File: src/rtl/dds_nco.sv
// -----------------------------------------------------------------------------
// dds_nco -- numerically controlled oscillator / DDS core
//
// A phase accumulator advances by a frequency word on every enabled cycle.
// Its top PHASE_W bits are offset by a phase word to give the output phase.
// A registered waveform generator turns that phase into a sawtooth, triangle,
// square or PWM sample.
//
// Frequency, phase, mode and duty are captured together on a load strobe. The
// active setting therefore always changes as a single unit.
//
// Pipeline (edge N = accumulator update):
//   N   : acc_q                (stage A)
//   N+1 : ph_q                 (stage B, runs every cycle)
//   N+2 : wave_out, sq_out, wrap_pulse, out_valid   (stage C)
//
// Parameters
//   ACC_W    phase accumulator / frequency word width
//   PHASE_W  truncated phase width, also phase-offset and duty width (>= 2)
//   OUT_W    waveform output width (>= 1)
//
// Ports
//   clk         system clock, rising edge
//   rst_n       asynchronous active-low reset
//   en          accumulator advance enable
//   load        capture strobe for freq_word / phase_word / mode / duty
//   freq_word   phase increment per enabled cycle
//   phase_word  phase offset added after truncation
//   mode        0 saw, 1 triangle, 2 square, 3 PWM
//   duty        PWM threshold
//   phase_clr   (only with DDS_NCO_PHASE_CLR_EN) clears the accumulator
//   wave_out    registered waveform sample
//   sq_out      MSB of the offset phase, aligned with wave_out
//   wrap_pulse  accumulator wrap marker, aligned with wave_out
//   out_valid   wave_out comes from an enabled accumulator step
//
// Optional feature macro: DDS_NCO_PHASE_CLR_EN
//   When this macro is defined, the phase_clr input port is added. While
//   phase_clr is high, the accumulator is forced to zero at the next edge.
//   This overrides en and suppresses the carry.
// -----------------------------------------------------------------------------
module dds_nco #(
    parameter int ACC_W   = 32,
    parameter int PHASE_W = 11,
    parameter int OUT_W   = 11
) (
    input  logic               clk,
    input  logic               rst_n,
    input  logic               en,
    input  logic               load,
    input  logic [ACC_W-1:0]   freq_word,
    input  logic [PHASE_W-1:0] phase_word,
    input  logic [1:0]         mode,
    input  logic [PHASE_W-1:0] duty,
`ifdef DDS_NCO_PHASE_CLR_EN
    input  logic               phase_clr,
`endif
    output logic [OUT_W-1:0]   wave_out,
    output logic               sq_out,
    output logic               wrap_pulse,
    output logic               out_valid
);

    typedef enum logic [1:0] {
        MODE_SAW = 2'd0,
        MODE_TRI = 2'd1,
        MODE_SQ  = 2'd2,
        MODE_PWM = 2'd3
    } wave_mode_e;

    // ------------------------------------------------------------------------
    // Active configuration registers, captured atomically on load
    // ------------------------------------------------------------------------
    logic [ACC_W-1:0]   r_freq_q;
    logic [PHASE_W-1:0] r_phase_q;
    wave_mode_e         r_mode_q;
    logic [PHASE_W-1:0] r_duty_q;

    // NOTE: sequential state is written only with non-blocking assignments, so
    // every register samples the pre-edge value of its neighbours. A stage may
    // then read the previous stage's output without any race.
    always_ff @(posedge clk or negedge rst_n) begin
        if (!rst_n) begin
            r_freq_q  <= '0;
            r_phase_q <= '0;
            r_mode_q  <= MODE_SAW;
            r_duty_q  <= '0;
        end else if (load) begin
            r_freq_q  <= freq_word;
            r_phase_q <= phase_word;
            r_mode_q  <= wave_mode_e'(mode);
            r_duty_q  <= duty;
        end
    end

    // ------------------------------------------------------------------------
    // Stage A: phase accumulator
    // ------------------------------------------------------------------------
    logic [ACC_W-1:0] acc_q, acc_d;
    logic [ACC_W:0]   acc_sum;
    logic             carry_d;
    logic             clr_req;

`ifdef DDS_NCO_PHASE_CLR_EN
    assign clr_req = phase_clr;
`else
    assign clr_req = 1'b0;
`endif

    // The extra top bit of the sum is the carry out of the modular add.
    assign acc_sum = {1'b0, acc_q} + {1'b0, r_freq_q};

    // NOTE: every output of this block receives a default before any branch.
    // Without those defaults, synthesis would infer a latch for each path
    // that leaves an output unassigned.
    always_comb begin
        acc_d   = acc_q;
        carry_d = 1'b0;
        if (clr_req) begin
            acc_d = '0;
        end else if (en) begin
            acc_d   = acc_sum[ACC_W-1:0];
            carry_d = acc_sum[ACC_W];
        end
    end

    // ------------------------------------------------------------------------
    // Stage B: truncate and add the phase offset (wraps mod 2^PHASE_W)
    // ------------------------------------------------------------------------
    logic [PHASE_W-1:0] ph_q, ph_d;

    assign ph_d = acc_q[ACC_W-1 -: PHASE_W] + r_phase_q;

    // ------------------------------------------------------------------------
    // Stage C: waveform shaping and width scaling
    // ------------------------------------------------------------------------
    logic [PHASE_W-1:0] wave_v;
    logic [PHASE_W-2:0] tri_t;
    logic [OUT_W-1:0]   wave_d;

    // The triangle folds the upper half of the phase back down. Doubling the
    // folded value restores the full PHASE_W range.
    assign tri_t = ph_q[PHASE_W-1] ? ~ph_q[PHASE_W-2:0] : ph_q[PHASE_W-2:0];

    always_comb begin
        wave_v = '0;
        unique case (r_mode_q)
            MODE_SAW: wave_v = ph_q;
            MODE_TRI: wave_v = {tri_t, 1'b0};
            MODE_SQ:  wave_v = {PHASE_W{ph_q[PHASE_W-1]}};
            MODE_PWM: wave_v = {PHASE_W{(ph_q < r_duty_q)}};
            default:  wave_v = '0;
        endcase
    end

    generate
        if (OUT_W >= PHASE_W) begin : g_widen
            localparam int SHIFT = OUT_W - PHASE_W;
            assign wave_d = OUT_W'(wave_v) << SHIFT;
        end else begin : g_narrow
            localparam int SHIFT = PHASE_W - OUT_W;
            assign wave_d = OUT_W'(wave_v >> SHIFT);
        end
    endgenerate

    // ------------------------------------------------------------------------
    // Pipeline registers
    // ------------------------------------------------------------------------
    // carry/en pass through two stages (stage A, stage B). The flags then land
    // on wrap_pulse/out_valid at the same edge as the wave sample they describe.
    logic carry_a_q, carry_b_q;
    logic en_a_q, en_b_q;
    logic [OUT_W-1:0] wave_q;
    logic sq_q, wrap_q, valid_q;

    always_ff @(posedge clk or negedge rst_n) begin
        if (!rst_n) begin
            acc_q     <= '0;
            ph_q      <= '0;
            carry_a_q <= 1'b0;
            carry_b_q <= 1'b0;
            en_a_q    <= 1'b0;
            en_b_q    <= 1'b0;
            wave_q    <= '0;
            sq_q      <= 1'b0;
            wrap_q    <= 1'b0;
            valid_q   <= 1'b0;
        end else begin
            acc_q     <= acc_d;
            ph_q      <= ph_d;
            carry_a_q <= carry_d;
            carry_b_q <= carry_a_q;
            en_a_q    <= en;
            en_b_q    <= en_a_q;
            wave_q    <= wave_d;
            sq_q      <= ph_q[PHASE_W-1];
            wrap_q    <= carry_b_q;
            valid_q   <= en_b_q;
        end
    end

    assign wave_out   = wave_q;
    assign sq_out     = sq_q;
    assign wrap_pulse = wrap_q;
    assign out_valid  = valid_q;

endmodule

File: config.mk
export PLATFORM = ihp-sg13g2
export DESIGN_NAME = dds_nco
export DESIGN_NICKNAME = d
export VERILOG_FILES = /design/src/rtl/dds_nco.sv
export SDC_FILE = /design/constraint.sdc
export NUM_CORES = 1
export LEC_CHECK = 0
export BUFFER_PORTS_ARGS = -buffer_cell sg13g2_buf_4
export CORE_UTILIZATION = 35
export CTS_BUF_LIST = sg13g2_buf_8
export DETAILED_ROUTE_END_ITERATION = 8
export PLACE_DENSITY_LB_ADDON = 0.05
export SYNTH_ARGS = -nofsm -noshare
export SYNTH_HDL_FRONTEND = slang
export SYNTH_SLANG_ARGS = --single-unit
File: constraint.sdc
create_clock -name clk -period 2.45 [get_ports clk]
set_input_delay 0.245 -clock clk [delete_from_list [all_inputs] [get_ports clk]]
set_output_delay 0.245 -clock clk [all_outputs]
set_load 0.03 [all_outputs]
==> qor.txt, run 1 <==
Outcome = finished with violations
Failing checks = fanout limit
Switching fraction of total power = 27.8%
GRT overflow = 0
Port Buf Inserts = 73
Max-fanout violation count = 1
CP Capture Type = register
GPL Wtd Cong = 0.475
Post-synthesis mux area share = 5.51%
Top FF cell, synth = dfrbpq_1
TNS Setup = 0 ps
Root buf cell = buf_8
Worst-margin pin slew = 321 ps
Headroom to the max-slew limit = 87.2%
Core footprint = 34500 µm²
CP Cell Sequence = and2_1, a221oi_1, o21ai_1, buf_1, a21oi_1, or4_1, a21oi_1, a221oi_1, nor4_1, nor3_1, o21ai_1, nand4_1
Clock power share = 26.4%
Gate Count Post-Synth = 767
CTS Buf Count = 49
Hold_ws = 106 ps
Critical path arrival = 2280 ps
Largest family of logic cells by synthesized area = simple AND/OR/NAND/NOR gates
Seq pwr share = 46.1%
Area grow syn2layout = 17.9%
RSZ-0062 raised after global routing = false
Post-synthesis sequential area ratio = 46.9%
Synth cell types = 30
Initial Utilization = 35.4%
Cts hold-fix bufs = 0
Well Taps = 0
PD cells = 569 nW/µm²
Worst path slowest cell = nor4_1
Chip width = 222 µm
Antenna Nets Post-Route = 0
Synthesized netlist net count = 827
Nets = 942
Final hold vios = 0
Initial antenna violation count = 0
Seq cells post-synth = 117
DRT Wirelength = 22900 µm
Largest net degree at the start of global routing = 17
Crit Path Max Fanout = 5
WS Path Type = reg2reg
Initial DRC count = 259
Warnings, synthesis = 1
First-pass GRT wire length = 36000 µm
Internal power = 5.92 mW
Comb power frac = 27.5%
Worst Skew = 5.34 ps
Final setup fails = 0
Avg Cell Area, Syn = 15.9 µm²
CTS tree = done
GRT Overall Usage = 6.34%
Net Sw Power = 2.28 mW
Via-to-Cell Ratio = 6.10
Worst skew pair latency = 300 ps
Final worst-path cycle share = 86.4%
Simple-gate share of the synthesized area = 19.1%
Maximum VDD drop = 13.2 mV
Worst Path Required = 2620 ps
Xor and xnor area share after synthesis = 9.27%
CTS max path bufs = 3
DR pass1 iterations = 4
Max Clock Freq = 472 MHz
Worst hold path class = in2reg
CTS HTree Levels = 5
Share of cells above drive strength 1 = 14.5%
Num Clock Sinks = 117
Max Slew Vio Count = 0
Max Cap Viol = 0
Die height = 222 µm
Post-synthesis compound-gate area fraction = 13.5%
Dpl hpwl = 17500 µm
Num rows = 49
Post-route DRC = 0
Worst-path clk slew = 20 ps
Static Leak = 1350 nW
DIE AREA = 49200 µm²
Vias in the first global route = 5578
Cell Area, Synth = 12200 µm²
Total number of vias = 5437
Worst stage delay on the critical path = 310 ps
Ports = 74
Fin crit period = 2120 ps
Post-DR wirelength/cell = 25.7 µm
CP Launch Type = register
Diodes inserted = 0
==> power groups by stage <==
stage               Sequential [mW]  Clock (mW)  Combinational, mW
floorplan                      3.62           0               1.86
global placement               3.79           0               2.24
detailed placement             3.81           0               2.26
CTS                            3.79        2.21               2.28
global route                   3.86        2.31               2.53
finish                         3.78        2.16               2.25
==> state kept, by name, summed over array words and instances (netlist names) <==
name and count:
out_valid 1, acc_q 32, r_duty_q 11, ph_q 11, en_b_q 1, carry_b_q 1, sq_out 1, r_freq_q 32
wrap_pulse 1, en_a_q 1, wave_out 11, r_phase_q 11, carry_a_q 1, r_mode_q 2
==> cell usage in the layout (no fill, tap or decap), types with 36 or more instances in the layout <==
cell type  synthesis  routed
dfrbpq_1         117     117
nand2_1           83      83
o21ai_1           77      77
buf_4              5      74
xnor2_1           59      59
nor2_1            55      55
buf_1             59      52
buf_8              0      49
inv_1             36      47
a21oi_1           46      46
mux2_1            36      36
==> area by class of cell <==
| type | instances | area, µm² |
|---|---|---|
| clock buffers | 49 | 1160 |
| clock inverters | 11 | 59.9 |
| fillers | 2125 | 20100 |
| inverters | 36 | 196 |
| multi-input cells | 550 | 5800 |
| flip-flops and latches | 117 | 5730 |
| repair buffers | 128 | 1470 |
==> cell usage after synthesis (19+ instances only) <==
master	instances	area share, %
nor2_1	55	3.3
inv_1	36	1.6
xnor2_1	59	7.0
and2_1	19	1.4
xor2_1	19	2.3
nand2_1	83	4.9
mux2_1	36	5.3
dfrbpq_1	117	47
buf_1	59	3.5
o21ai_1	77	5.7
nand3_1	19	1.4
a21oi_1	46	3.4
a22oi_1	19	1.7
==> final timing paths <==
path,cells past startpoint,endpoint,slack (ps),start
worst max-delay path,12,acc_q[19],330,r_freq_q[0]
min in group asynchronous,1,acc_q[15],160,rst_n
worst max register to register,12,acc_q[19],330,r_freq_q[0]
worst min register to register,0,wrap_pulse,190,carry_b_q
max in group asynchronous,4,sq_out,1630,rst_n
worst min-delay path,3,r_freq_q[16],110,freq_word[16]
==> metrics by stage <==
stage                     power [mW]  instance area, µm²  instances  setup slack, ps  util [%]
after global placement          6.03               13200        831              297      38.2
after CTS                       8.28               14400        891              210      41.8
after detailed placement        6.07               13200        831              220      38.2
after floorplan                 5.49               12200        767              469         -
final                           8.20               14400        891              333      41.8
after global routing            8.69               14400        891              107      41.8
==> repair_timing <==
action                                  in CTS  in global routing
resized for setup                            0                  1
setup buffers                                0                  0
endpoints found under the setup margin       0                  1
==> critical path: cells and delay by family, from the launching register on <==
family / cells / cell delay [ps]
simple gates: 5 / 920
compound gates: 6 / 710
flops: 1 / 190
buf+inv: 1 / 150
==> metal layers <==
metal | track usage (%) | vias to the layer above | wire length, µm
Metal1 | - | 2941 | -
Metal2 | 16.0 | 2406 | 12900
Metal3 | 9.89 | 88 | 9710
Metal4 | 0.134 | 2 | 353
Metal5 | 0 | - | 7
==> cells by family after synthesis <==
logic type	Yosys count
AND/OR/NAND/NOR	269
AO/OA/AOI/OAI	166
flip-flops	117
buffers and inverters	100
XOR/XNOR	78
multiplexers	37
Note: power is estimated with default switching activity, not from simulation.
==> run 2, diff against run 1 <==
--- a/config.mk
+++ b/config.mk
@@ -6,6 +6,7 @@
 export NUM_CORES = 1
 export LEC_CHECK = 0
 export BUFFER_PORTS_ARGS = -buffer_cell sg13g2_buf_4
+export CORE_ASPECT_RATIO = 0.8
 export CORE_UTILIZATION = 35
 export CTS_BUF_LIST = sg13g2_buf_8
 export DETAILED_ROUTE_END_ITERATION = 8
==> run 2 against run 1 <==
  * Core utilization rose by 0.75 points
  * Clock power about the same
  * The run still ends with fanout limit unresolved
  * Register-to-register slack got worse by 70 ps
  * Fmax decreased by 3.3%
  * Sequential power about the same
  * Sequential share of layout area hardly changed
  * Largest power group unchanged
  * Flip-flop and latch count unchanged
  * Final area about the same
  * Global-route usage fell by 0.17 points
  * Critical endpoint is now acc_q[31]
==> qor.txt, run 2 (synthesis results as in run 1) <==
Headroom to the max-slew limit = 87.2%
DRT Wirelength = 22300 µm
Worst-path clk slew = 20 ps
Core footprint = 33900 µm²
Post-CTS sizing = 0
Biggest registers after layout = acc_q x32, r_freq_q x32
Worst R2R Path Depth = 12
Static Leak = 1310 nW
Worst hold path class = in2reg
Port Buf Inserts = 73
Dpl hpwl = 17000 µm
CTS Buf Count = 49
GRT overflow = 0
R2r startpoint = acc_q[5]
Max Cap Viol = 0
GRT Overall Usage = 6.17%
Root buf cell = buf_8
Max Clock Freq = 457 MHz
Initial DRC count = 271
Outcome = finished with violations
RSZ-0062 raised after global routing = false
WS Path Type = reg2reg
Post-route DRC = 0
Final setup fails = 0
Antenna Nets Post-Route = 0
Reg2Reg Capture Point = acc_q[31]
Critical path arrival = 2380 ps
Share of cells above drive strength 1 = 14.4%
Nets = 942
Postcts setup bufs = 0
TNS Setup = 0 ps
Max-fanout violation count = 1
DR pass1 iterations = 4
R2R Setup Slk = 260 ps
Final worst-path cycle share = 89.3%
Most frequent cells in the layout = dfrbpq_1, nand2_1, o21ai_1, buf_4, xnor2_1
Crit Path Max Fanout = 7
Diodes inserted = 0
Maximum VDD drop = 19.0 mV
Fin crit period = 2190 ps
Chip width = 244 µm
CTS HTree Levels = 5
Failing checks = fanout limit
Worst-margin pin slew = 322 ps
Worst path slowest cell = dfrbpq_1
Num Clock Sinks = 117
Area grow syn2layout = 17.8%
Initial antenna violation count = 0
PD cells = 569 nW/µm²
CTS max path bufs = 3
Commonest non-fill, non-tap cell in the layout = dfrbpq_1
Worst skew pair latency = 310 ps
Vias in the first global route = 5761
Via-to-Cell Ratio = 6.13
Worst stage delay on the critical path = 250 ps
Post-DR wirelength/cell = 25.1 µm
Initial Utilization = 36.1%
CP Capture Type = register
DIE AREA = 49300 µm²
Final hold vios = 0
Crit path launch = acc_q[5]
Num rows = 43
Cts hold-fix bufs = 0
Largest net degree at the start of global routing = 17
CP Launch Type = register
GPL Wtd Cong = 0.475
First-pass GRT wire length = 36100 µm
Total number of vias = 5464
Critical path endpoint = acc_q[31]
Worst Path Required = 2640 ps
CP Cell Sequence = o21ai_1, a221oi_1, nor2_1, nor3_1, and2_1, a221oi_1, buf_1, o21ai_1, nand4_1, nand3_1, mux2_1, xnor2_1
Ports = 74
CTS tree = done
Well Taps = 0
Power, Total = 8.20 mW
Worst Skew = 16.2 ps
Max Slew Vio Count = 0
Die height = 202 µm
run 2: cell count changes in the layout (fill, tap and decap cells not counted):
cell,change
nor3_2,-1
buf_4,-1
buf_2,+1
nor3_1,+1
run 2: cell type report:
| class | count | area (µm²) |
|---|---|---|
| inverter | 36 | 196 |
| fill | 2059 | 19500 |
| clock inverter | 11 | 59.9 |
| multi-input combinational | 550 | 5790 |
| timing repair buffer | 128 | 1460 |
| sequential | 117 | 5730 |
| clock buffer | 49 | 1160 |
run 2: per-stage QoR:
stage               instances  util (%)  setup slack, ps  area (µm²)  hold WS [ps]
global placement          831      38.9              300       13200           186
finish                    891      42.5              261       14400           105
global route              891      42.5             5.80       14400          41.0
CTS                       891      42.5              220       14400          78.8
floorplan                 767         -              469       12200           184
detailed placement        831      38.9              245       13200           184
run 2: metal layers:
layer   wire (µm)  part of all wire [%]  global-route usage (%)
Metal2      11000                    49                    13.4
Metal3      11100                    50                    11.4
Metal4        204                  0.91                 0.00863
Metal5          0                     0                       0
run 2: worst min path at each step:
stage / from / to / slack, ps / cells past startpoint
floorplan: carry_a_q / carry_b_q / 180 / 0
global placement: en_a_q / en_b_q / 190 / 0
detailed placement: en_a_q / en_b_q / 180 / 0
CTS: freq_word[5] / r_freq_q[5] / 80 / 3
global route: freq_word[30] / r_freq_q[30] / 40 / 3
finish: freq_word[30] / r_freq_q[30] / 100 / 3
run 2: power breakdown:
| group | switching (mW) | total (mW) | internal (mW) |
|---|---|---|---|
| combinational | 1.17 | 2.25 | 1.08 |
| sequential | 0.425 | 3.79 | 3.37 |
| clock | 0.686 | 2.16 | 1.47 |
run 2: critical path: cells and delay by family (launching register included):
family	cells	cell delay, ps
buffers and inverters	1	140
multiplexers	1	190
AND/OR/NAND/NOR	5	770
AO/OA/AOI/OAI	4	650
flip-flops	1	250
XOR/XNOR	1	90
==> run 3, diff against run 2 <==
==> constraint.sdc (replaced) <==
create_clock -name clk -period 2.64 [get_ports clk]
set_input_delay 0.264 -clock clk [delete_from_list [all_inputs] [get_ports clk]]
set_output_delay 0.264 -clock clk [all_outputs]
set_load 0.03 [all_outputs]
==> run 3 against run 2 <==
  * The flow still finishes with violations (fanout limit)
  * Count of clock-buffer cells in the layout unchanged
  * Sequential share of layout area hardly changed
  * Register-to-register slack improved by 130 ps
  * Clock skew fell by 11 ps
  * Sequential power fell by 7.4%
  * Via count shrank 0.88%
  * Non-clock buffer count decreased by 2
  * Critical path depth stayed put
  * Combinational power is 7% lower
  * Worst hold slack gained 28 ps
  * Largest cell class unchanged
==> qor.txt, run 3 (synthesis results as in run 1) <==
DR pass1 iterations = 4
Ports = 74
Dpl hpwl = 17000 µm
PD cells = 528 nW/µm²
DIE AREA = 49300 µm²
Hold_ws = 132 ps
Die height = 202 µm
Fin crit period = 2250 ps
CP Launch Type = register
Area grow syn2layout = 17.7%
CTS HTree Levels = 5
Port Buf Inserts = 73
Post-route insts no fill = 889
CTS max path bufs = 3
Num rows = 43
Antenna Nets Post-Route = 0
Worst-path clk slew = 20 ps
Max-fanout violation count = 1
DRT Wirelength = 22100 µm
Num Clock Sinks = 117
Failing checks = fanout limit
Diodes inserted = 0
Post-layout util = 42.5%
Metal4 WL post-DR = 255 µm
GRT overflow = 0
Max Cap Viol = 0
Max Clock Freq = 445 MHz
Metal3 WL post-DR = 10900 µm
Cts hold-fix bufs = 0
Static Leak = 1300 nW
Most frequent cells in the layout = dfrbpq_1, nand2_1, o21ai_1, buf_4, xnor2_1
CTS Buf Count = 49
Max Slew Vio Count = 0
Worst skew pair latency = 300 ps
CP Capture Type = register
Initial Utilization = 36.1%
Worst-margin pin slew = 315 ps
Postcts setup bufs = 0
Reg2Reg Capture Point = acc_q[31]
Commonest non-fill, non-tap cell in the layout = dfrbpq_1
Largest net degree at the start of global routing = 17
Chip width = 244 µm
R2r startpoint = r_freq_q[1]
Headroom to the max-slew limit = 87.4%
Vias in the first global route = 5637
Post-CTS sizing = 0
Worst Path Required = 2810 ps
R2R Setup Slk = 390 ps
Crit path launch = r_freq_q[1]
GPL Wtd Cong = 0.474
Root buf cell = buf_8
Core footprint = 33900 µm²
Crit Path Max Fanout = 6
Reg area = 5730 µm²
Wl on Metal2 = 10900 µm
Critical path endpoint = acc_q[31]
Post-DR wirelength/cell = 24.8 µm
Outcome = finished with violations
First-pass GRT wire length = 35500 µm
Well Taps = 0
Via-to-Cell Ratio = 6.09
GRT Overall Usage = 6.03%
Power, Total = 7.59 mW
Area of the multi-input gates = 5790 µm²
Fill cell count = 2085
Total placed cells including tap cells = 827
Biggest registers after layout = acc_q x32, r_freq_q x32
CTS tree = done
Worst Skew = 5.13 ps
Post-route DRC = 0
Final setup fails = 0
Initial antenna violation count = 0
Nets = 940
Share of cells above drive strength 1 = 14.3%
Initial DRC count = 230
TNS Setup = 0 ps
RSZ-0062 raised after global routing = false
WS Path Type = reg2reg
Hold Crit Depth = 3
Final hold vios = 0
Final worst-path cycle share = 85.1%
Critical path arrival = 2420 ps
Worst R2R Path Depth = 12
Worst hold path class = in2reg
Maximum VDD drop = 8.49 mV
Total number of vias = 5416
==> run 3: cell count changes in the layout (fill, tap and decap cells not counted) <==
cell / previous run / this run
buf_1: 52 / 51
buf_2: 3 / 2
==> run 3: worst min-delay path by stage <==
stage	start	end	slack (ps)
CTS	mode[0]	r_mode_q[0]	110
floorplan	carry_a_q	carry_b_q	180
global placement	en_a_q	en_b_q	190
detailed placement	en_a_q	en_b_q	180
global route	freq_word[3]	r_freq_q[3]	100
finish	freq_word[18]	r_freq_q[18]	130
==> run 3: critical path: stages (launching register included) <==
cell and delay, ps:
dfrbpq_1 200, or2_1 140, a221oi_1 260, o21ai_1 240
a21o_2 230, and2_1 130, a221oi_1 150, buf_2 140
o21ai_1 130, nand4_1 80, nand3_1 150, mux2_1 180
xnor2_1 80
==> run 3: metal layers <==
metal / up-vias / share of wire (%) / GRT usage (%)
Metal1: 2937 / - / -
Metal2: 2413 / 50 / 13.2
Metal3: 66 / 49 / 11.0
Metal5: - / 0 / 0
Metal4: 0 / 1.2 / 0
==> run 3: stage by stage <==
step	instance area, µm²	setup WS (ps)
after CTS	14400	173
after detailed placement	13200	204
after global placement	13200	290
final	14400	393
after global routing	14400	183
after floorplan	12200	659
==> run 3: cell type report <==
class,instances,area share (%)
multi-input combinational,550,40.3
sequential,117,39.9
inverter,36,1.36
clock inverter,11,0.416
clock buffer,49,8.04
timing repair buffer,126,10.1
==> run 3: where the power goes <==
| part | switching, mW | internal [mW] |
|---|---|---|
| registers | 0.388 | 3.12 |
| clock network | 0.625 | 1.37 |
| logic | 1.09 | 1.00 |
